Note: the PDK is modified. The flow below ran on IHP SG13G2 with a modified .lib file, in which the cells' delays, pin capacitances and power were randomly rescaled. The results are therefore not those of the original IHP SG13G2. The other PDK files (.lef, .gds, wire RC) are unchanged.

===== src/rtl/line_cmd_queue.sv =====
// line_cmd_queue: circular command FIFO feeding a line drawer.
// Commands are queued on push. One at a time, each is launched to the drawer
// with lda_go held high until lda_done. Every launch is followed by a
// one-cycle GAP, so lda_go is low for at least two cycles between commands.
// The in-flight command stays counted (and stored at head) until it completes.
module line_cmd_queue #(
  parameter int DEPTH = 4,
  parameter int AW    = 2
) (
  input  logic          CLOCK_50,
  input  logic          resetN,
  input  logic          push,
  input  logic [8:0]    cmd_x0,
  input  logic [8:0]    cmd_x1,
  input  logic [7:0]    cmd_y0,
  input  logic [7:0]    cmd_y1,
  input  logic [2:0]    cmd_colour,
  input  logic          flush,
  output logic          full,
  output logic [AW:0]   count,
  output logic          dropped,
  output logic          busy,
  output logic          lda_go,
  output logic [8:0]    lda_x0,
  output logic [8:0]    lda_x1,
  output logic [7:0]    lda_y0,
  output logic [7:0]    lda_y1,
  output logic [2:0]    lda_colour,
  input  logic          lda_done
);

  localparam int ENTRY_W = 37;
  localparam int CNT_W   = AW + 1;

  typedef enum logic [1:0] {
    ST_IDLE = 2'd0,
    ST_BUSY = 2'd1,
    ST_GAP  = 2'd2
  } state_t;

  state_t               state_q, state_d;
  logic [AW-1:0]        head_q, head_d;
  logic [AW-1:0]        tail_q, tail_d;
  logic [CNT_W-1:0]     count_q, count_d;
  logic                 full_q, full_d;
  logic                 dropped_q, dropped_d;
  logic                 busy_q, busy_d;
  logic                 go_q, go_d;
  logic [ENTRY_W-1:0]   cmd_q, cmd_d;
  logic [ENTRY_W-1:0]   mem_q [DEPTH];
  logic [ENTRY_W-1:0]   mem_d [DEPTH];

  logic [ENTRY_W-1:0]   wr_entry;
  logic                 accept;
  logic                 pop;
  logic                 launch;
  logic                 keep_inflight;

  // Entry layout: {x0, y0, x1, y1, colour}; uses the registered full flag so
  // a pop in the same cycle never rescues a push into a full queue. Flush
  // suppresses a launch from IDLE so nothing flushed can still be issued.
  always_comb begin
    wr_entry      = {cmd_x0, cmd_y0, cmd_x1, cmd_y1, cmd_colour};
    accept        = push && !flush && !full_q;
    pop           = (state_q == ST_BUSY) && lda_done;
    launch        = (state_q == ST_IDLE) && (count_q != '0) && !flush;
    keep_inflight = (state_q == ST_BUSY) && !lda_done;
  end

  // FSM state register.
  always_ff @(posedge CLOCK_50 or negedge resetN) begin
    if (!resetN) begin
      state_q <= ST_IDLE;
    end else begin
      state_q <= state_d;
    end
  end

  // FSM next state: GAP always lasts exactly one cycle; done is only heard in BUSY.
  always_comb begin
    state_d = state_q;
    case (state_q)
      ST_IDLE: if (launch)   state_d = ST_BUSY;
      ST_BUSY: if (lda_done) state_d = ST_GAP;
      ST_GAP:                state_d = ST_IDLE;
      default:               state_d = ST_IDLE;
    endcase
  end

  // FSM outputs: load head entry on launch, drop go/busy on completion, else hold.
  always_comb begin
    go_d   = go_q;
    busy_d = busy_q;
    cmd_d  = cmd_q;
    if (launch) begin
      go_d   = 1'b1;
      busy_d = 1'b1;
      cmd_d  = mem_q[head_q];
    end else if (pop) begin
      go_d   = 1'b0;
      busy_d = 1'b0;
    end
  end

  // Queue bookkeeping: storage write, pointers, count, full and sticky drop flag.
  // On flush, only an in-flight entry that is not completing this cycle survives.
  always_comb begin
    mem_d = mem_q;
    if (accept) begin
      mem_d[tail_q] = wr_entry;
    end

    head_d = pop ? head_q + AW'(1) : head_q;

    if (flush) begin
      tail_d    = (state_q == ST_BUSY) ? head_q + AW'(1) : head_q;
      count_d   = keep_inflight ? CNT_W'(1) : '0;
      dropped_d = 1'b0;
    end else begin
      tail_d    = accept ? tail_q + AW'(1) : tail_q;
      count_d   = count_q + CNT_W'(accept) - CNT_W'(pop);
      dropped_d = dropped_q || (push && full_q);
    end

    full_d = (count_d == CNT_W'(DEPTH));
  end

  // Datapath registers; reset abandons any in-flight command and clears storage.
  always_ff @(posedge CLOCK_50 or negedge resetN) begin
    if (!resetN) begin
      head_q    <= '0;
      tail_q    <= '0;
      count_q   <= '0;
      full_q    <= 1'b0;
      dropped_q <= 1'b0;
      busy_q    <= 1'b0;
      go_q      <= 1'b0;
      cmd_q     <= '0;
      mem_q     <= '{default: '0};
    end else begin
      head_q    <= head_d;
      tail_q    <= tail_d;
      count_q   <= count_d;
      full_q    <= full_d;
      dropped_q <= dropped_d;
      busy_q    <= busy_d;
      go_q      <= go_d;
      cmd_q     <= cmd_d;
      mem_q     <= mem_d;
    end
  end

  assign full       = full_q;
  assign count      = count_q;
  assign dropped    = dropped_q;
  assign busy       = busy_q;
  assign lda_go     = go_q;
  assign lda_x0     = cmd_q[36:28];
  assign lda_y0     = cmd_q[27:20];
  assign lda_x1     = cmd_q[19:11];
  assign lda_y1     = cmd_q[10:3];
  assign lda_colour = cmd_q[2:0];

endmodule


===== config.mk =====
export PLATFORM = ihp-sg13g2
export DESIGN_NAME = line_cmd_queue
export DESIGN_NICKNAME = d
export VERILOG_FILES = /design/src/rtl/line_cmd_queue.sv
export SDC_FILE = /design/constraint.sdc
export NUM_CORES = 1
export LEC_CHECK = 0
export BUFFER_PORTS_ARGS = -buffer_cell sg13g2_buf_2
export CAP_MARGIN = 10
export CORE_MARGIN = 20
export CORE_UTILIZATION = 29
export CTS_CLUSTER_DIAMETER = 120
export DETAILED_ROUTE_END_ITERATION = 8
export LIB_FILES = /design/modified/sg13g2_stdcell_typ_1p20V_25C.lib
export SYNTH_ARGS = -nofsm -noshare
export SYNTH_HDL_FRONTEND = slang
export SYNTH_SLANG_ARGS = --single-unit
export TNS_END_PERCENT = 5

===== constraint.sdc =====
create_clock -name CLOCK_50 -period 1.4 [get_ports CLOCK_50]
set_input_delay 0 -clock CLOCK_50 [delete_from_list [all_inputs] [get_ports CLOCK_50]]
set_output_delay 0 -clock CLOCK_50 [all_outputs]
set_load 0.005 [all_outputs]

===== ihp-sg13g2_excerpts/config.mk =====
# Some lines of ihp-sg13g2/config.mk
# A value set with ?= is a default, which the design's own settings replace.
export DONT_USE_CELLS += \
sg13g2_lgcp_1 \
sg13g2_sighold \
sg13g2_slgcp_1 \
sg13g2_dfrbp_2
export IO_PLACER_V ?= Metal2
export IO_PLACER_H ?= Metal3
export MIN_ROUTING_LAYER    ?= Metal2
export MAX_ROUTING_LAYER    ?= Metal5

===== ihp-sg13g2_excerpts/tech.lef =====
# Some lines of ihp-sg13g2/lef/sg13g2_tech.lef
LAYER Metal2
  TYPE ROUTING ;
  DIRECTION VERTICAL ;
  PITCH 0.48 ;
  WIDTH 0.20 ;
END Metal2
LAYER Metal3
  TYPE ROUTING ;
  DIRECTION HORIZONTAL ;
  PITCH 0.42 ;
  WIDTH 0.20 ;
END Metal3
LAYER Metal4
  TYPE ROUTING ;
  DIRECTION VERTICAL ;
  PITCH 0.48 ;
  WIDTH 0.20 ;
END Metal4
LAYER Metal5
  TYPE ROUTING ;
  DIRECTION HORIZONTAL ;
  PITCH 0.42 ;
  WIDTH 0.20 ;
END Metal5
# Some lines of ihp-sg13g2/lef/sg13g2_stdcell.lef
SITE CoreSite
  CLASS CORE ;
  SIZE 0.48 BY 3.78 ;
END CoreSite

===== ihp-sg13g2_excerpts/setRC.tcl =====
# Some lines of ihp-sg13g2/setRC.tcl
# Resistance in kohm and capacitance in pF, per um of wire. Final timing uses extracted values instead.
set_layer_rc -layer Metal2 -resistance 2.53519E-03 -capacitance 1.69121E-04
set_layer_rc -layer Metal3 -resistance 1.54329E-03 -capacitance 1.82832E-04
set_layer_rc -layer Metal4 -resistance 6.31424E-04 -capacitance 1.66454E-04
set_layer_rc -layer Metal5 -resistance 6.84051E-04 -capacitance 8.57431E-05
set_wire_rc -signal -resistance 2.07259E-03 -capacitance 1.73072E-04
set_wire_rc -clock -resistance 2.48603E-03 -capacitance 1.44812E-04

===== ihp-sg13g2_excerpts/modified/cells.lib =====
/* modified .lib (not the original values) */
/* Excerpt of the modified library that the flow read. It holds, for a selection of cell families,
   the type with the most instances after synthesis of the first run. It also covers part of the
   worst setup path after synthesis of the first run. Delay tables are given for some arcs of that
   path, cut to the rows and columns near its slews and loads. Of an arc's conditions, only those
   that set its delay on the path are kept. The other tables are samples, cut to their first index
   points. Everything else is left out. */
/* /design/modified/sg13g2_stdcell_typ_1p20V_25C.lib (modified) */
library (sg13g2_stdcell_typ_1p20V_25C) {
  delay_model : table_lookup;
  capacitive_load_unit (1,pf);
  leakage_power_unit : "1pW";
  time_unit : "1ns";
  voltage_unit : "1V";
  input_threshold_pct_fall : 50;
  input_threshold_pct_rise : 50;
  nom_voltage : 1.2;
  output_threshold_pct_fall : 50;
  output_threshold_pct_rise : 50;
  slew_lower_threshold_pct_fall : 20;
  slew_lower_threshold_pct_rise : 20;
  slew_upper_threshold_pct_fall : 80;
  slew_upper_threshold_pct_rise : 80;
  power_lut_template (POWER_7x7ds1) {
    variable_1 : input_transition_time;
    variable_2 : total_output_net_capacitance;
  }
  lu_table_template (TIMING_DELAY_7x7ds1) {
    variable_1 : input_net_transition;
    variable_2 : total_output_net_capacitance;
  }
  power_lut_template (passive_POWER_7x1ds1) {
    variable_1 : input_transition_time;
  }
  cell (sg13g2_a21oi_1) {
    area : 9.072;
    cell_leakage_power : 77.8444;
    pin (Y) {
      direction : "output";
      function : "!((A1*A2)+B1)";
      max_capacitance : 0.3;
      timing () {
        related_pin : "A1";
        timing_sense : negative_unate;
        timing_type : combinational;
        cell_rise (TIMING_DELAY_7x7ds1) {
          index_1 ("0.0186, 0.0966");
          index_2 ("0.001, 0.0234, 0.039");
          values ( \
            "0.0684889, 0.260906, 0.392355", \
            "0.106066, 0.308297, 0.440364" \
          );
        }
      }
    }
    pin (A1) {
      direction : "input";
      capacitance : 0.00268239;
      rise_capacitance : 0.00265747;
      fall_capacitance : 0.00270731;
    }
    pin (A2) {
      direction : "input";
      capacitance : 0.00271405;
      rise_capacitance : 0.00275528;
      fall_capacitance : 0.00267281;
    }
    pin (B1) {
      direction : "input";
      capacitance : 0.00256168;
      rise_capacitance : 0.00262443;
      fall_capacitance : 0.00249893;
    }
  }
  cell (sg13g2_and2_1) {
    area : 9.072;
    cell_leakage_power : 143.114;
    pin (X) {
      direction : "output";
      function : "(A*B)";
      max_capacitance : 0.3;
      timing () {
        related_pin : "A";
        timing_sense : positive_unate;
        timing_type : combinational;
        cell_rise (TIMING_DELAY_7x7ds1) {
          index_1 ("0.0186, 0.0966");
          index_2 ("0.001, 0.0234, 0.039");
          values ( \
            "0.0987833, 0.201272, 0.26639", \
            "0.146746, 0.250685, 0.315689" \
          );
        }
      }
    }
    pin (A) {
      direction : "input";
      capacitance : 0.00312735;
      rise_capacitance : 0.00312958;
      fall_capacitance : 0.00312511;
    }
    pin (B) {
      direction : "input";
      capacitance : 0.00311943;
      rise_capacitance : 0.00318508;
      fall_capacitance : 0.00305377;
    }
  }
  cell (sg13g2_buf_2) {
    area : 9.072;
    pin (X) {
      direction : "output";
      function : "A";
      max_capacitance : 0.6;
      timing () {
        related_pin : "A";
        timing_sense : positive_unate;
        timing_type : combinational;
        cell_rise (TIMING_DELAY_7x7ds1) {
          index_1 ("0.0186, 0.0966");
          index_2 ("0.001, 0.0468, 0.078, 0.1296");
          values ( \
            "0.0616751, 0.138822, 0.186964, 0.26611", \
            "0.102859, 0.181195, 0.229284, 0.308375" \
          );
        }
      }
    }
    pin (A) {
      direction : "input";
      capacitance : 0.00227876;
      rise_capacitance : 0.00231681;
      fall_capacitance : 0.0022407;
    }
  }
  cell (sg13g2_buf_8) {
    area : 23.5872;
    cell_leakage_power : 380.98;
    pin (X) {
      direction : "output";
      function : "A";
      max_capacitance : 2.4;
      internal_power () {
        related_pin : "A";
        rise_power (POWER_7x7ds1) {
          index_1 ("0.0186, 0.0966");
          index_2 ("0.001, 0.1872, 0.312");
          values ( \
            "0.0520375, 0.0579889, 0.05829", \
            "0.0510124, 0.0551306, 0.0565545" \
          );
        }
      }
    }
    pin (A) {
      direction : "input";
      capacitance : 0.00745223;
      rise_capacitance : 0.0075767;
      fall_capacitance : 0.00732777;
    }
  }
  cell (sg13g2_dfrbpq_1) {
    area : 48.9888;
    cell_leakage_power : 444.149;
    pin (Q) {
      direction : "output";
      function : "IQ";
      max_capacitance : 0.3;
      timing () {
        related_pin : "CLK";
        timing_sense : non_unate;
        timing_type : rising_edge;
        cell_rise (TIMING_DELAY_7x7ds1) {
          index_1 ("0.0186, 0.0966, 0.174");
          index_2 ("0.001, 0.0234");
          values ( \
            "0.15006, 0.212694", \
            "0.186128, 0.249314", \
            "0.21077, 0.27384" \
          );
        }
      }
    }
    pin (CLK) {
      direction : "input";
      capacitance : 0.00232653;
      rise_capacitance : 0.00249425;
      fall_capacitance : 0.00213085;
      internal_power () {
        rise_power (passive_POWER_7x1ds1) {
          index_1 ("0.0186, 0.0966");
          values ( \
            "0.00938978, 0.00906142" \
          );
        }
      }
    }
    pin (D) {
      direction : "input";
      capacitance : 0.00119248;
      rise_capacitance : 0.00118401;
      fall_capacitance : 0.00120096;
    }
    pin (RESET_B) {
      direction : "input";
      capacitance : 0.00427279;
      rise_capacitance : 0.00428114;
      fall_capacitance : 0.00426584;
    }
    ff (IQ,IQN) {
      clear : "RESET_B'";
      clocked_on : "CLK";
      next_state : "D";
    }
  }
  cell (sg13g2_inv_1) {
    area : 5.4432;
    cell_leakage_power : 61.1131;
    pin (Y) {
      direction : "output";
      function : "!(A)";
      max_capacitance : 0.3;
      timing () {
        related_pin : "A";
        timing_sense : negative_unate;
        timing_type : combinational;
        cell_rise (TIMING_DELAY_7x7ds1) {
          index_1 ("0.0186, 0.0966");
          index_2 ("0.001, 0.0234, 0.039");
          values ( \
            "0.0232381, 0.0959335, 0.144795", \
            "0.0450117, 0.143938, 0.194746" \
          );
        }
      }
    }
    pin (A) {
      direction : "input";
      capacitance : 0.00275275;
      rise_capacitance : 0.00280243;
      fall_capacitance : 0.00270308;
    }
  }
  cell (sg13g2_mux2_1) {
    area : 18.144;
    cell_leakage_power : 211.852;
    pin (X) {
      direction : "output";
      function : "(!S*A0)+(S*A1)";
      max_capacitance : 0.3;
      timing () {
        related_pin : "A1";
        timing_sense : positive_unate;
        timing_type : combinational;
        cell_fall (TIMING_DELAY_7x7ds1) {
          index_1 ("0.0186, 0.0966");
          index_2 ("0.001, 0.0234, 0.039");
          values ( \
            "0.121242, 0.21471, 0.261606", \
            "0.160844, 0.255546, 0.302686" \
          );
        }
      }
      internal_power () {
        related_pin : "S";
        rise_power (POWER_7x7ds1) {
          index_1 ("0.0186, 0.0966, 0.174");
          index_2 ("0.001, 0.0234, 0.039");
          values ( \
            "0.011709, 0.0122, 0.0122355", \
            "0.0115912, 0.0120573, 0.0121326", \
            "0.011551, 0.0119257, 0.0120052" \
          );
        }
      }
    }
    pin (A0) {
      direction : "input";
      capacitance : 0.00344788;
      rise_capacitance : 0.00350053;
      fall_capacitance : 0.00339522;
    }
    pin (A1) {
      direction : "input";
      capacitance : 0.00357692;
      rise_capacitance : 0.00362936;
      fall_capacitance : 0.00352448;
    }
    pin (S) {
      direction : "input";
      capacitance : 0.00626238;
      rise_capacitance : 0.00631977;
      fall_capacitance : 0.006205;
    }
  }
  cell (sg13g2_mux4_1) {
    area : 38.1024;
    pin (X) {
      direction : "output";
      function : "(A0*(!S0*!S1))+(A1*(S0*!S1))+(A2*(!S0*S1))+(A3*(S0*S1))";
      max_capacitance : 0.3;
      timing () {
        related_pin : "S0";
        timing_sense : negative_unate;
        timing_type : combinational;
        when : "(A2 * !A3 * S1)";
        cell_fall (TIMING_DELAY_7x7ds1) {
          index_1 ("0.0966, 0.174, 0.3294");
          index_2 ("0.001, 0.0234");
          values ( \
            "0.293035, 0.394039", \
            "0.324606, 0.4255", \
            "0.37106, 0.471715" \
          );
        }
      }
    }
    pin (A0) {
      direction : "input";
      capacitance : 0.00345018;
      rise_capacitance : 0.00350409;
      fall_capacitance : 0.00339626;
    }
    pin (A1) {
      direction : "input";
      capacitance : 0.00342208;
      rise_capacitance : 0.00347268;
      fall_capacitance : 0.00337149;
    }
    pin (A2) {
      direction : "input";
      capacitance : 0.0034485;
      rise_capacitance : 0.00350027;
      fall_capacitance : 0.00339673;
    }
    pin (A3) {
      direction : "input";
      capacitance : 0.00352508;
      rise_capacitance : 0.0035754;
      fall_capacitance : 0.00347475;
    }
    pin (S0) {
      direction : "input";
      capacitance : 0.0102285;
      rise_capacitance : 0.01219;
      fall_capacitance : 0.00826696;
    }
    pin (S1) {
      direction : "input";
      capacitance : 0.00622238;
      rise_capacitance : 0.00629089;
      fall_capacitance : 0.00615387;
    }
  }
  cell (sg13g2_nand3_1) {
    area : 9.072;
    cell_leakage_power : 68.876;
    pin (Y) {
      direction : "output";
      function : "!(A*B*C)";
      max_capacitance : 0.3;
      timing () {
        related_pin : "A";
        timing_sense : negative_unate;
        timing_type : combinational;
        cell_rise (TIMING_DELAY_7x7ds1) {
          index_1 ("0.0186, 0.0966");
          index_2 ("0.001, 0.0234");
          values ( \
            "0.0284366, 0.0992198", \
            "0.0547166, 0.146928" \
          );
        }
      }
    }
    pin (A) {
      direction : "input";
      capacitance : 0.00287977;
      rise_capacitance : 0.00291574;
      fall_capacitance : 0.0028438;
    }
    pin (B) {
      direction : "input";
      capacitance : 0.00300949;
      rise_capacitance : 0.00311491;
      fall_capacitance : 0.00290407;
    }
    pin (C) {
      direction : "input";
      capacitance : 0.00297917;
      rise_capacitance : 0.00310025;
      fall_capacitance : 0.00285809;
    }
  }
  cell (sg13g2_nor2_1) {
    area : 7.2576;
    cell_leakage_power : 48.9249;
    pin (Y) {
      direction : "output";
      function : "!(A+B)";
      max_capacitance : 0.3;
      timing () {
        related_pin : "A";
        timing_sense : negative_unate;
        timing_type : combinational;
        cell_rise (TIMING_DELAY_7x7ds1) {
          index_1 ("0.0186, 0.0966");
          index_2 ("0.001, 0.0234, 0.039");
          values ( \
            "0.049079, 0.202313, 0.307354", \
            "0.0767644, 0.238727, 0.344122" \
          );
        }
      }
    }
    pin (A) {
      direction : "input";
      capacitance : 0.00270621;
      rise_capacitance : 0.00268084;
      fall_capacitance : 0.00273157;
    }
    pin (B) {
      direction : "input";
      capacitance : 0.00259796;
      rise_capacitance : 0.00266357;
      fall_capacitance : 0.00253235;
    }
  }
  cell (sg13g2_o21ai_1) {
    area : 9.072;
    cell_leakage_power : 86.1152;
    pin (Y) {
      direction : "output";
      function : "!((A1+A2)*B1)";
      max_capacitance : 0.3;
      timing () {
        related_pin : "A1";
        timing_sense : negative_unate;
        timing_type : combinational;
        cell_rise (TIMING_DELAY_7x7ds1) {
          index_1 ("0.0186, 0.0966, 0.174");
          index_2 ("0.001, 0.0234");
          values ( \
            "0.0748625, 0.250462", \
            "0.10679, 0.286756", \
            "0.12755, 0.317817" \
          );
        }
      }
    }
    pin (A1) {
      direction : "input";
      capacitance : 0.00411329;
      rise_capacitance : 0.0042263;
      fall_capacitance : 0.00400028;
    }
    pin (A2) {
      direction : "input";
      capacitance : 0.00407553;
      rise_capacitance : 0.0043036;
      fall_capacitance : 0.00384747;
    }
    pin (B1) {
      direction : "input";
      capacitance : 0.00391575;
      rise_capacitance : 0.00402554;
      fall_capacitance : 0.00380596;
    }
  }
  cell (sg13g2_or3_1) {
    area : 12.7008;
    cell_leakage_power : 81.6884;
    pin (X) {
      direction : "output";
      function : "(A+B+C)";
      max_capacitance : 0.3;
      timing () {
        related_pin : "A";
        timing_sense : positive_unate;
        timing_type : combinational;
        cell_rise (TIMING_DELAY_7x7ds1) {
          index_1 ("0.0186, 0.0966, 0.174");
          index_2 ("0.001, 0.0234");
          values ( \
            "0.0929612, 0.190364", \
            "0.151836, 0.249807", \
            "0.191864, 0.291407" \
          );
        }
      }
    }
    pin (A) {
      direction : "input";
      capacitance : 0.002698;
      rise_capacitance : 0.002709;
      fall_capacitance : 0.00268701;
    }
    pin (B) {
      direction : "input";
      capacitance : 0.00262874;
      rise_capacitance : 0.00266696;
      fall_capacitance : 0.00259052;
    }
    pin (C) {
      direction : "input";
      capacitance : 0.0024992;
      rise_capacitance : 0.00259937;
      fall_capacitance : 0.00239905;
    }
  }
  cell (sg13g2_xnor2_1) {
    area : 14.5152;
    cell_leakage_power : 155.814;
    pin (Y) {
      direction : "output";
      function : "!(A^B)";
      max_capacitance : 0.3;
      timing () {
        related_pin : "A";
        timing_sense : non_unate;
        timing_type : combinational;
        cell_rise (TIMING_DELAY_7x7ds1) {
          index_1 ("0.0186, 0.0966");
          index_2 ("0.001, 0.0234, 0.039");
          values ( \
            "0.0435169, 0.149132, 0.221078", \
            "0.0655502, 0.174866, 0.247103" \
          );
        }
      }
    }
    pin (A) {
      direction : "input";
      capacitance : 0.00505961;
      rise_capacitance : 0.00508948;
      fall_capacitance : 0.00502974;
    }
    pin (B) {
      direction : "input";
      capacitance : 0.00457948;
      rise_capacitance : 0.00459865;
      fall_capacitance : 0.00456031;
    }
  }
}

Results with the modified .lib:
Word level (Yosys, flattened, before mapping)
Cells that the tools add are included.
Storage, ports and cells
  register bits: 197
  output and inout port bits: 44
  logic and storage cells: 59
Operators by class
  $add $sub $neg: 4
  order comparisons: 3
  eq/ne operators: 4
  muxes and demuxes: 17
  bitwise logic cells: 2
  reduce and logical (&&, ||, !) cells: 17
Operator list (count)
  $bwmux W148: 1
  $mux W37: 3
  $bmux W37 S2: 1
  $demux W37 S2: 1
  $mux W2: 5
  $logic_and A1 B1 Y1: 8
  $ge A3 B3 Y1 const B: 2
  $not A2 Y3: 2
  $add A2 B1 Y2 const B: 2
  $mux W1: 4
  $ne A2 B2 Y1 const B: 2
  $pmux W2 S2: 1
  $reduce_bool A2 Y1: 2
  $add A3 B1 Y3: 1
  $eq A3 B3 Y1 const B: 1
  $logic_not A1 Y1: 3
  $lt A3 B1 Y1 const B: 1
  $mux W3: 1
  $reduce_bool A3 Y1: 1
  $sub A3 B1 Y3: 1
  $eq A2 B1 Y1 const B: 1
  $logic_not A2 Y1: 1
  $reduce_and A2 Y1: 1
  $logic_or A1 B1 Y1: 1

Depth between registers and ports, before layout
Gate-level depths: netlist of the first run.
  depth in word-level cells: 7
  depth in mapped cells: 8

Worst setup path after synthesis of the first run
No wires, ideal clock.
  path type: flip-flop to flip-flop
  start: reg head_q[0]
  end: reg cmd_q[22]
  setup time: 0.119 ns
  arrival time: 0.964 ns
  slack: 0.316 ns
  cell stages (with the launch flop): 5
  path buffers: 2
  period minus slack after synthesis: 1.084 ns
  path through: dfrbpq_1 > buf_2 > buf_2 > mux4_1 > mux2_1
Between the ends
  longest elaborated chain between the ends: 4
RTL lines
  from (decl): RTL line 42  | logic [AW-1:0] head_q, head_d;
  from (signal assigned): RTL line 131  | head_q <= '0;
  from (signal assigned): RTL line 141  | head_q <= head_d;
  $not A2 Y3 (implied by the code): RTL line 98  | cmd_d = mem_q[head_q];
  $bmux W37 S2: RTL line 98
  $mux W37 (implied by the code) (2 in series): RTL line 98
  to (signal assigned): RTL line 148  | cmd_q <= cmd_d;
  to (decl): RTL line 49  | logic [ENTRY_W-1:0] cmd_q, cmd_d;
No other way between the ends. The select of a mux whose other input is x is not followed.
A chain may end at the register's enable or synchronous reset.

Worst setup path in the final report of the first run
  start: reg full_q, in the netlist full
  end: reg mem_q[57] (netlist bit)
Between the ends
  longest elaborated chain between the ends: 2
RTL lines
  from (decl): RTL line 45  | logic full_q, full_d;
  from (signal assigned): RTL line 144  | full_q <= full_d;
  $logic_not A1 Y1: RTL line 64  | accept = push && !flush && !full_q;
  $logic_and A1 B1 Y1: RTL line 64
  to (signal assigned): RTL line 149  | mem_q <= mem_d;
  to (decl): RTL line 50  | logic [ENTRY_W-1:0] mem_q [DEPTH];
No other way between the ends.

Cells and area after synthesis of the first run, for the excerpt's cell types
Cells by type
  dfrbpq_1: count 197, total area 9650.8 um^2
  mux2_1: count 182, total area 3302.2 um^2
  mux4_1: count 37, total area 1409.8 um^2
  buf_8: count 16, total area 377.4 um^2
  xnor2_1: count 7, total area 101.6 um^2
  buf_2: count 7, total area 63.5 um^2
  nand3_1: count 5, total area 45.4 um^2
  nor2_1: count 5, total area 36.3 um^2
  inv_1: count 5, total area 27.2 um^2
  o21ai_1: count 4, total area 36.3 um^2
  a21oi_1: count 3, total area 27.2 um^2
  or3_1: count 2, total area 25.4 um^2
  and2_1: count 1, total area 9.1 um^2
  types not in the excerpt (16): count 43, total area 647.7 um^2
  all cells: count 514, total area 15759.9 um^2

Worst setup path after synthesis of the first run, arc by arc
No wires, ideal clock.
Launch
  path type: flip-flop to flip-flop
  launch clock arrival: 0.0000 ns
Arc by arc
  dfrbpq_1: arc CLK -> Q, edges rise -> rise, input slew 0.0000 ns, fanout 1, load capacitance 0.0023 pF, arc delay 0.1451 ns
  buf_2: arc A -> X, edges rise -> rise, input slew 0.0213 ns, fanout 5, load capacitance 0.0246 pF, arc delay 0.1028 ns
  buf_2: arc A -> X, edges rise -> rise, input slew 0.0670 ns, fanout 10, load capacitance 0.0892 pF, arc delay 0.2304 ns
  mux4_1: arc S0 -> X, edges rise -> fall, input slew 0.2087 ns, fanout 1, load capacitance 0.0035 pF, arc delay 0.3464 ns
  mux2_1: arc A1 -> X, edges fall -> fall, input slew 0.0535 ns, fanout 1, load capacitance 0.0012 pF, arc delay 0.1398 ns
End of the path
  arrival time: 0.9645 ns
  data required time: 1.2805 ns
  slack: 0.3160 ns

Results with the modified .lib:
==> metrics.md, run 1 <==
| Metric | Value |
|---|---|
| Most common library cell in the layout ignoring fill and taps | `sg13g2_dfrbpq_1` |
| Max clock buf depth | `3` |
| Biggest fanout along the worst timing path | `7` |
| Pwr dens | `~1300 nW/um^2` |
| RSZ-0062 raised after global routing | `no` |
| Maximum Capacitance Violations | `0` |
| Die Height | `~270 microns` |
| Count of filler cells inserted in the layout | `3178` |
| Netlist cell types | `29` |
| Total Nets Final | `796` |
| Worst slew pin tran | `between 0.3 and 0.4 ns` |
| Grt total ovfl | `0` |
| Top cell type's share of synthesized area | `61.24%` |
| Post-synthesis sequential area ratio | `61.24%` |
| Final hold violation count | `0` |
| Port Buffers | `85` |
| Final Critical Period | `1.303 ns` |
| Via Count | `4852` |
| Ports placed on the boundary | `86` |
| Half-perimeter wire length after placement | `20060 microns` |
| Number of max-fanout violations in the final report | `1` |
| CP Data Arrival Time | `between 1.5 and 2 ns` |
| Outcome | `finished, violations left` |
| Synthesized area divided by synthesized cell count | `30.66 sq um` |
| Clock tree from TritonCTS | `done` |
| Count of inserted antenna diode cells | `0` |
| Clock H-tree levels | `5` |
| Critical Path End Type | `flip-flop` |
| Required arrival time at the worst endpoint | `1.67 ns` |
| Number of clock buffers inserted by TritonCTS | `49` |
| Post-Layout Inst Area | `18860 sq um` |
| Tapcell count | `0` |
| Area growth syn-to-layout | `19.66%` |
| Initial core utilization | `approximately 30%` |
| Post-synthesis register bit count | `between 150 and 200` |
| Maximum number of pins on one net before global-route repair | `17` |
| Top library cells by usage in the layout, fill and taps aside | `197 x sg13g2_dfrbpq_1, 182 x sg13g2_mux2_1, 126 x sg13g2_buf_2` |
| Skew-Pair Late Insertion Delay | `0.39 ns` |
| RR Startpoint | `full$_DFF_PN0_` |
| Total power after layout | `0.02359 W` |
| Setup tns final | `0 ns` |
| Top cells by area, synth | `sg13g2_dfrbpq_1 61%, sg13g2_mux2_1 21%, sg13g2_mux4_1 8.9%, sg13g2_buf_8 2.4%, sg13g2_buf_16 0.86%` |
| Leakage power of the design | `2515 nW` |
| Worst hold path class | `input port to async pin` |
| First-pass GRT wire length | `41790 microns` |
| Failing checks | `max-fanout violations` |
| Die area | `74590 sq um` |
| Number of nets still failing antenna checks after routing | `0` |
| Cell at the root of the clock tree | `sg13g2_buf_8` |
| Fraction of layout instances using a drive strength above 1 | `24.83%` |
| Dominant cell type by area after synthesis | `sg13g2_dfrbpq_1` |
| Number of global-route vias before repair | `5695` |
| Kind of start point of the critical path | `flip-flop` |
| Final hold slack | `roughly 0.017 ns` |
| Number of rows in the core area | `60` |
| Largest clock skew in the final design | `0.007065 ns` |
| Worst supply voltage drop on vdd | `around 10 mV` |
| Antenna violations before repair | `0` |
| DRC violation total after the first TritonRoute iteration | `135` |
| DR pass1 iterations | `4` |
| Max_slew headroom | `85.74%` |
| Width of the chip | `273.1 microns` |
| TritonCTS sink count | `197` |
| Number of warning messages in the yosys log | `1` |
| Final weighted congestion in routability-driven placement | `0.4858` |
| Critical R2R Capture | `mem_q[57]$_DFFE_PN0P_` |
| Post-Synthesis Cell Area | `15760 sq um` |
| WL final | `approximately 28000 microns` |
| Net count of the mapped netlist | `~560` |
| DRC violations left | `0` |
| Clock transition at the register clock pins on the worst setup and hold paths after CTS | `approximately 0.030 ns` |
| Period utilisation layout | `93.05%` |
| Floorplan Core Area | `about 53000 sq um` |
| Kind of critical path | `flip-flop to flip-flop` |
| Overall fraction of global-route tracks in use | `roughly 5%` |
| Logic depth of the worst register-to-register path | `5` |
| Setup Viol. Count Final | `0` |
| Vias per Instance | `6.410` |
| Count of mapped cells out of synthesis | `514` |
| Maximum frequency from static timing analysis | `767.6 MHz` |
| Instance area after placement | `16610 sq um` |
| Average wire length per cell after detail routing | `~37 microns` |
| Setup slack on the worst flop-to-flop path | `0.1 ns` |
| Max-slew violation count | `0` |
==> kinds of logic after synthesis <==
kind of cell,share of synthesized area (%)
xor+xnor,0.6447
simple gates,2.268
compound gates,0.6562
flops,61.24
mux,30.53
buf+inv,4.663
==> worst max path at each step <==
stage	start	slack (ns)	to	cells after the start
global placement	count[2]$_DFF_PN0_	-0.03	cmd_q[35]$_DFFE_PN0P_	5
CTS	full$_DFF_PN0_	0.004	mem_q[18]$_DFFE_PN0P_	6
detailed placement	state_q[0]$_DFFE_PN0P_	-0.07	cmd_q[35]$_DFFE_PN0P_	4
finish	full$_DFF_PN0_	0.1	mem_q[57]$_DFFE_PN0P_	5
floorplan	head_q[0]$_DFFE_PN0P_	0.32	cmd_q[22]$_DFFE_PN0P_	4
global route	full$_DFF_PN0_	0.006	mem_q[5]$_DFFE_PN0P_	6
==> power breakdown <==
group / total [W] / switching [W] / internal [W]
clock network: 0.00641 / 0.00154 / 0.00487
logic: 0.00641 / 0.00183 / 0.00459
registers: 0.0108 / 0.00107 / 0.00969
total: 0.0236 / 0.00444 / 0.0191
==> worst max-delay path, cell delays in order (launching register included) <==
cell and delay [ns]:
sg13g2_dfrbpq_1 0.16, sg13g2_nand2b_2 0.17, sg13g2_nor4_2 0.15, sg13g2_buf_1 0.22
sg13g2_buf_2 0.24, sg13g2_mux2_1 0.24
==> registers in the layout, summed over array words and instances (netlist names) <==
signal,cells
cmd_q,37
count,3
dropped,1
full,1
head_q,2
lda_go,1
mem_q,148
state_q,2
tail_q,2
==> cells in the mapped netlist (all sizes together) <==
library cell and instances:
nand3b 1, nor3 1, xnor2 7, and2 1, nand2b 3, nand3 5
nor2 5, nor4 4, mux4 37, mux2 187, o21ai 4, nand4 3
dfrbpq 197, a221oi 1, buf 37, a21o 2, or3 2, a21oi 3
nor2b 5, inv 5, nand2 4
==> area by class of cell <==
class	instances	area, sq um	area share (%)
inverters	5	27.22	0.1443
flip-flops and latches	197	9651	51.17
clock buffers	54	1550	8.216
multi-input cells	275	5385	28.55
repair buffers	226	2246	11.91
==> layer usage <==
metal / global-route usage, % / up-vias / wire [microns]
Metal3: 8.615 / 6 / 13240
Metal2: 11.48 / 2274 / 14370
Metal1: - / 2572 / -
Metal4: 0 / 0 / 18
Metal5: 0 / - / 0
==> timing repair <==
item                                    CTS  global route
setup buffers                             0             0
hold buffers                             41             0
resized for setup                         1             4
endpoints found under the hold margin   153             0
endpoints found under the setup margin   19            36
pin swaps                                 0             1
==> stage by stage <==
| step | worst slack [ns] | utilization [%] | instances |
|---|---|---|---|
| final | 0.09724 | 35.72 | 757 |
| after global routing | 0.005828 | 35.72 | 757 |
| after global placement | -0.02590 | 31.47 | 662 |
| after floorplan | 0.3160 | - | 514 |
| after CTS | 0.003880 | 35.69 | 757 |
| after detailed placement | -0.07039 | 31.47 | 662 |
Power figures use the tool's default switching activity.
==> run 2: changes to the inputs <==
--- a/config.mk
+++ b/config.mk
@@ -12,6 +12,8 @@
 export CTS_CLUSTER_DIAMETER = 120
 export DETAILED_ROUTE_END_ITERATION = 8
 export LIB_FILES = /design/modified/sg13g2_stdcell_typ_1p20V_25C.lib
+export REMOVE_ABC_BUFFERS = 1
+export SLEW_MARGIN = 25
 export SYNTH_ARGS = -nofsm -noshare
 export SYNTH_HDL_FRONTEND = slang
 export SYNTH_SLANG_ARGS = --single-unit
Results with the modified .lib:
==> run 2 against run 1 <==
Effect of this change:
- the flow still finishes with violations (max-fanout violations)
- core utilization up 0.23 points
- largest cell class unchanged
- largest power group unchanged
- combinational power is 1% higher
- critical endpoint is now mem_q[89]$_DFFE_PN0P_
- final cell count is 1.5% higher
- register-to-register slack got worse by 0.05 ns
- via count rose by 0.95%
- critical path type unchanged
- clock skew is 0.013 ns higher
==> metrics.md, run 2 (synthesis results as in run 1) <==
| Metric | Value |
|---|---|
| Final Critical Period | `1.351 ns` |
| First-pass GRT wire length | `42530 microns` |
| Initial core utilization | `approximately 30%` |
| Ports placed on the boundary | `86` |
| Final weighted congestion in routability-driven placement | `0.4856` |
| Count of inserted antenna diode cells | `0` |
| Clock transition at the register clock pins on the worst setup and hold paths after CTS | `0.03 ns` |
| List of cells traversed by the critical path | `inv_1 -> nor4_2 -> buf_4 -> buf_2 -> mux2_1` |
| Tapcell count | `0` |
| Vias per Instance | `6.378` |
| Multi-input combinational cell area | `5374 sq um` |
| Critical Path End Type | `flip-flop` |
| WL final | `27920 microns` |
| RSZ-0062 raised after global routing | `yes` |
| DR pass1 iterations | `4` |
| Average wire length per cell after detail routing | `36.36 microns` |
| Final hold violation count | `0` |
| Total Nets Final | `approximately 810` |
| Kind of critical path | `flip-flop to flip-flop` |
| Largest clock skew in the final design | `0.02004 ns` |
| Total power after layout | `0.02369 W` |
| Fin worst setup slack | `0.04893 ns` |
| DRC violations left | `0` |
| Floorplan Core Area | `52800 sq um` |
| Kind of start point of the critical path | `flip-flop` |
| Required arrival time at the worst endpoint | `1.68 ns` |
| Most common library cell in the layout ignoring fill and taps | `sg13g2_dfrbpq_1` |
| TritonCTS sink count | `197` |
| Max_slew headroom | `86.59%` |
| Die Height | `273.1 microns` |
| Family with the most delay on the worst path | `buffers and inverters` |
| Die area | `74590 sq um` |
| Via Count | `between 4000 and 5000` |
| Maximum Capacitance Violations | `0` |
| Count of filler cells inserted in the layout | `3174` |
| DRC violation total after the first TritonRoute iteration | `about 170` |
| Cell count after placement | `between 600 and 700` |
| Area growth syn-to-layout | `20.43%` |
| Max clock buf depth | `3` |
| Number of max-fanout violations in the final report | `1` |
| Critical R2R Capture | `mem_q[89]$_DFFE_PN0P_` |
| RR Startpoint | `tail_q[0]$_DFFE_PN0P_` |
| Post-Place Setup Slack | `-0.02029 ns` |
| Grt total ovfl | `0` |
| Crit path largest cell delay | `0.26 ns` |
| Worst supply voltage drop on vdd | `~13 mV` |
| Failing checks | `max-fanout violations` |
| Sequential cell area | `just under 10000 sq um` |
| Max-slew violation count | `0` |
| Buf/Inv on CP | `3` |
| Routed length on Metal3 | `~14000 microns` |
| Antenna violations before repair | `0` |
| Worst slew pin tran | `0.3363 ns` |
| Final hold slack | `0.07149 ns` |
| Number of rows in the core area | `60` |
| Setup Viol. Count Final | `0` |
| Logic depth of the worst register-to-register path | `5` |
| Maximum number of pins on one net before global-route repair | `17` |
| Metal4 Wirelength | `78 microns` |
| Number of nets still failing antenna checks after routing | `0` |
| Biggest fanout along the worst timing path | `7` |
| Worst hold path class | `input port to async pin` |
| Largest reg by FF count | `mem_q` |
| Period utilisation layout | `96.50%` |
| Outcome | `finished, violations left` |
| Number of clock buffers inserted by TritonCTS | `49` |
| Number of flip-flops in the largest register | `148` |
| Fraction of layout instances using a drive strength above 1 | `25.26%` |
| Number of global-route vias before repair | `5696` |
| Clock tree from TritonCTS | `done` |
| Setup tns final | `0 ns` |
| Leakage power of the design | `2504 nW` |
| Pwr dens | `1248 nW/um^2` |
| Maximum frequency from static timing analysis | `740.2 MHz` |
| Overall fraction of global-route tracks in use | `5.054%` |
| Top library cells by usage in the layout, fill and taps aside | `197 x sg13g2_dfrbpq_1, 182 x sg13g2_mux2_1, 124 x sg13g2_buf_2` |
| Width of the chip | `273.1 microns` |
| Skew-Pair Late Insertion Delay | `0.40 ns` |
| Metal2 WL | `13890 microns` |
| Half-perimeter wire length after placement | `20720 microns` |
| Clock H-tree levels | `5` |
| Setup slack on the worst flop-to-flop path | `0.05 ns` |
| Cell at the root of the clock tree | `sg13g2_buf_8` |
| Slowest stage cell on the critical path | `sg13g2_nor4_2` |
| CP Data Arrival Time | `around 1.6 ns` |
| Port Buffers | `85` |
| Final Non-Filler Cells | `between 700 and 800` |
## run 2: changes by cell type in the layout (fill, tap and decap cells not counted)
| cell | change |
|---|---|
| sg13g2_buf_4 | +9 |
| sg13g2_buf_1 | +5 |
| sg13g2_buf_2 | -2 |
| sg13g2_dlygate4sd3_1 | -1 |
| sg13g2_nor4_1 | +1 |
| sg13g2_nor4_2 | -1 |
## run 2: worst max path at each step
stage	cells past startpoint	startpoint	slack, ns	to
after global placement	5	full$_DFF_PN0_	0.01	mem_q[123]$_DFFE_PN0P_
after detailed placement	5	full$_DFF_PN0_	-0.02	mem_q[140]$_DFFE_PN0P_
after floorplan	3	count[0]$_DFF_PN0_	-3.11	cmd_q[0]$_DFFE_PN0P_
final	5	tail_q[0]$_DFFE_PN0P_	0.05	mem_q[89]$_DFFE_PN0P_
after CTS	5	full$_DFF_PN0_	0.009	mem_q[67]$_DFFE_PN0P_
after global routing	6	full$_DFF_PN0_	-0.04	mem_q[61]$_DFFE_PN0P_
## run 2: layout make-up
class                   count  share of cell area, %
inverters                   5                 0.1434
clock buffers              54                  8.164
flip-flops and latches    197                  50.85
multi-input cells         275                  28.31
repair buffers            237                  12.53
## run 2: timing repair
item / CTS / global route
setup buffers: 2 / 1
endpoints found under the hold margin: 154 / 0
gates resized for setup: 2 / 15
endpoints found under the setup margin: 12 / 85
pin swaps: 1 / 2
hold buffers: 40 / 0
## run 2: routing by layer
layer	track usage [%]	part of all wire [%]	vias to the layer above
Metal1	-	-	2590
Metal2	11.20	50	2296
Metal3	9.176	50	12
Metal4	0	0.28	0
Metal5	0	0	-
## run 2: power breakdown
group,internal [W],switching [W]
Combinational,0.00466,0.00184
Sequential,0.00969,0.00106
Clock,0.00487,0.00156
## run 2: stage by stage
step                      instance area, sq um  utilization, %
final                                    18980           35.95
after global routing                     18980           35.95
after CTS                                18910           35.82
after detailed placement                 16680           31.59
after global placement                   16680           31.59
after floorplan                          15050               -
==> run 3: changes to the inputs <==
--- a/config.mk
+++ b/config.mk
@@ -12,6 +12,7 @@
 export CTS_CLUSTER_DIAMETER = 120
 export DETAILED_ROUTE_END_ITERATION = 8
 export LIB_FILES = /design/modified/sg13g2_stdcell_typ_1p20V_25C.lib
+export MAX_ROUTING_LAYER = Metal4
 export REMOVE_ABC_BUFFERS = 1
 export SLEW_MARGIN = 25
 export SYNTH_ARGS = -nofsm -noshare
Results with the modified .lib:
==> run 3 against run 2 <==
Effect of this change:
- the flow still finishes with violations (max-fanout violations)
- register-to-register slack hardly changed
- global-route usage is 1.9 points higher
- via count is 0.59% lower
- highest routed layer unchanged
==> metrics.md, run 3 (synthesis results as in run 1) <==
| Metric | Value |
|---|---|
| Outcome | `finished, violations left` |
| Failing checks | `max-fanout violations` |
| Worst hold path class | `input port to async pin` |
| Grt total ovfl | `0` |
| DRC violations left | `0` |
| Final Non-Filler Cells | `768` |
| Total power after layout | `0.02370 W` |
| Port Buffers | `85` |
| Kind of start point of the critical path | `flip-flop` |
| Half-perimeter wire length after placement | `20720 microns` |
| Post-layout util | `35.95%` |
| Logic depth of the worst register-to-register path | `5` |
| Period utilisation layout | `a little over nine tenths` |
| Number of global-route vias before repair | `5735` |
| Max_slew headroom | `between 80% and 90%` |
| Initial core utilization | `29.85%` |
| Biggest fanout along the worst timing path | `7` |
| Maximum number of pins on one net before global-route repair | `17` |
| Number of clock buffers inserted by TritonCTS | `between 40 and 50` |
| Vias per Instance | `6.340` |
| Instance area after placement | `16680 sq um` |
| Final weighted congestion in routability-driven placement | `0.6004` |
| RSZ-0062 raised after global routing | `yes` |
| Final hold slack | `around 0.075 ns` |
| Routed length on Metal3 | `13930 microns` |
| Max clock buf depth | `3` |
| Via Count | `between 4000 and 5000` |
| Setup Viol. Count Final | `0` |
| Fraction of layout instances using a drive strength above 1 | `between 20% and 30%` |
| Skew-Pair Late Insertion Delay | `0.40 ns` |
| Width of the chip | `roughly 270 microns` |
| CP Data Arrival Time | `1.62 ns` |
| WL final | `~28000 microns` |
| Clock transition at the register clock pins on the worst setup and hold paths after CTS | `0.03 ns` |
| Leakage power of the design | `2504 nW` |
| Average wire length per cell after detail routing | `36.33 microns` |
| Maximum frequency from static timing analysis | `744.7 MHz` |
| Metal2 WL | `13940 microns` |
| Number of flip-flops in the largest register | `approximately 150` |
| Top library cells by usage in the layout, fill and taps aside | `197 x sg13g2_dfrbpq_1, 182 x sg13g2_mux2_1, 125 x sg13g2_buf_2` |
| Final hold violation count | `0` |
| Metal4 Wirelength | `just over 30 microns` |
| Post-Layout Inst Area | `18980 sq um` |
| Die Height | `273.1 microns` |
| Number of max-fanout violations in the final report | `1` |
| Largest reg by FF count | `mem_q` |
| Kind of critical path | `flip-flop to flip-flop` |
| DR pass1 iterations | `4` |
| Number of nets still failing antenna checks after routing | `0` |
| Maximum Capacitance Violations | `0` |
| RR Startpoint | `tail_q[0]$_DFFE_PN0P_` |
| Setup slack on the worst flop-to-flop path | `0.06 ns` |
| Critical R2R Capture | `mem_q[89]$_DFFE_PN0P_` |
| Number of rows in the core area | `60` |
| Count of inserted antenna diode cells | `0` |
| Die area | `between 70000 and 80000 sq um` |
| Floorplan Core Area | `about 53000 sq um` |
| Cell count after placement | `671` |
| Required arrival time at the worst endpoint | `1.68 ns` |
| Worst supply voltage drop on vdd | `between 10 and 15 mV` |
| Worst slew pin tran | `0.3356 ns` |
| Max-slew violation count | `0` |
| Tapcell count | `0` |
| Total Nets Final | `807` |
| Clock H-tree levels | `5` |
| Pwr dens | `1248 nW/um^2` |
| Critical Path End Type | `flip-flop` |
| Final Critical Period | `1.343 ns` |
| Cell at the root of the clock tree | `sg13g2_buf_8` |
| DRC violation total after the first TritonRoute iteration | `133` |
| Clock tree from TritonCTS | `done` |
| Area growth syn-to-layout | `20.45%` |
| Overall fraction of global-route tracks in use | `under 10%` |
| First-pass GRT wire length | `42600 microns` |
| Antenna violations before repair | `0` |
| TritonCTS sink count | `197` |
| Largest clock skew in the final design | `0.02052 ns` |
| Ports placed on the boundary | `86` |
| Most common library cell in the layout ignoring fill and taps | `sg13g2_dfrbpq_1` |
[run 3: worst max-delay path by stage]
stage                          start                endpoint  slack, ns  cells after the start
2_1_floorplan     count[0]$_DFF_PN0_    cmd_q[0]$_DFFE_PN0P_      -3.11                      3
3_3_place_gp          full$_DFF_PN0_  mem_q[123]$_DFFE_PN0P_       0.01                      5
3_5_place_dp          full$_DFF_PN0_  mem_q[140]$_DFFE_PN0P_      -0.02                      5
4_1_cts               full$_DFF_PN0_   mem_q[67]$_DFFE_PN0P_      0.009                      5
5_1_grt               full$_DFF_PN0_   mem_q[61]$_DFFE_PN0P_      -0.04                      6
6_report       tail_q[0]$_DFFE_PN0P_   mem_q[89]$_DFFE_PN0P_       0.06                      5
[run 3: final cells by class]
cell class,count,area (sq um)
fill,3174,33820
sequential,197,9651
multi-input combinational,275,5374
timing repair buffer,237,2380
clock buffer,54,1550
inverter,5,27.22
[run 3: stage by stage]
step	TNS (ns)	worst slack [ns]
floorplan	-329.02	-3.109
CTS	0	0.008594
finish	0	0.05709
global placement	0	0.01203
global route	-0.1400	-0.03626
detailed placement	-0.06699	-0.02029
[run 3: timing repair]
action,CTS,global route
pin swaps,1,2
gates resized for setup,2,16
hold buffers,40,0
endpoints found under the hold margin,154,0
setup buffers,2,1
setup endpoints to repair,12,85
[run 3: where the power goes]
group / switching [W] / total (W) / internal, W
Sequential: 0.00106 / 0.0108 / 0.00969
Combinational: 0.00184 / 0.00650 / 0.00466
Clock: 0.00157 / 0.00645 / 0.00487
[run 3: metal layers]
| metal | vias to the layer above | track usage (%) | share of wire, % |
|---|---|---|---|
| Metal1 | 2593 | - | - |
| Metal3 | 4 | 9.190 | 50 |
| Metal2 | 2272 | 11.20 | 50 |
| Metal4 | 0 | 0 | 0.11 |
| Metal5 | - | - | 0 |
[run 3: critical path: stages (launching register included)]
cell,delay [ns]
sg13g2_dfrbpq_1,0.23
sg13g2_inv_1,0.09
sg13g2_nor4_2,0.26
sg13g2_buf_4,0.23
sg13g2_buf_2,0.19
sg13g2_mux2_1,0.24
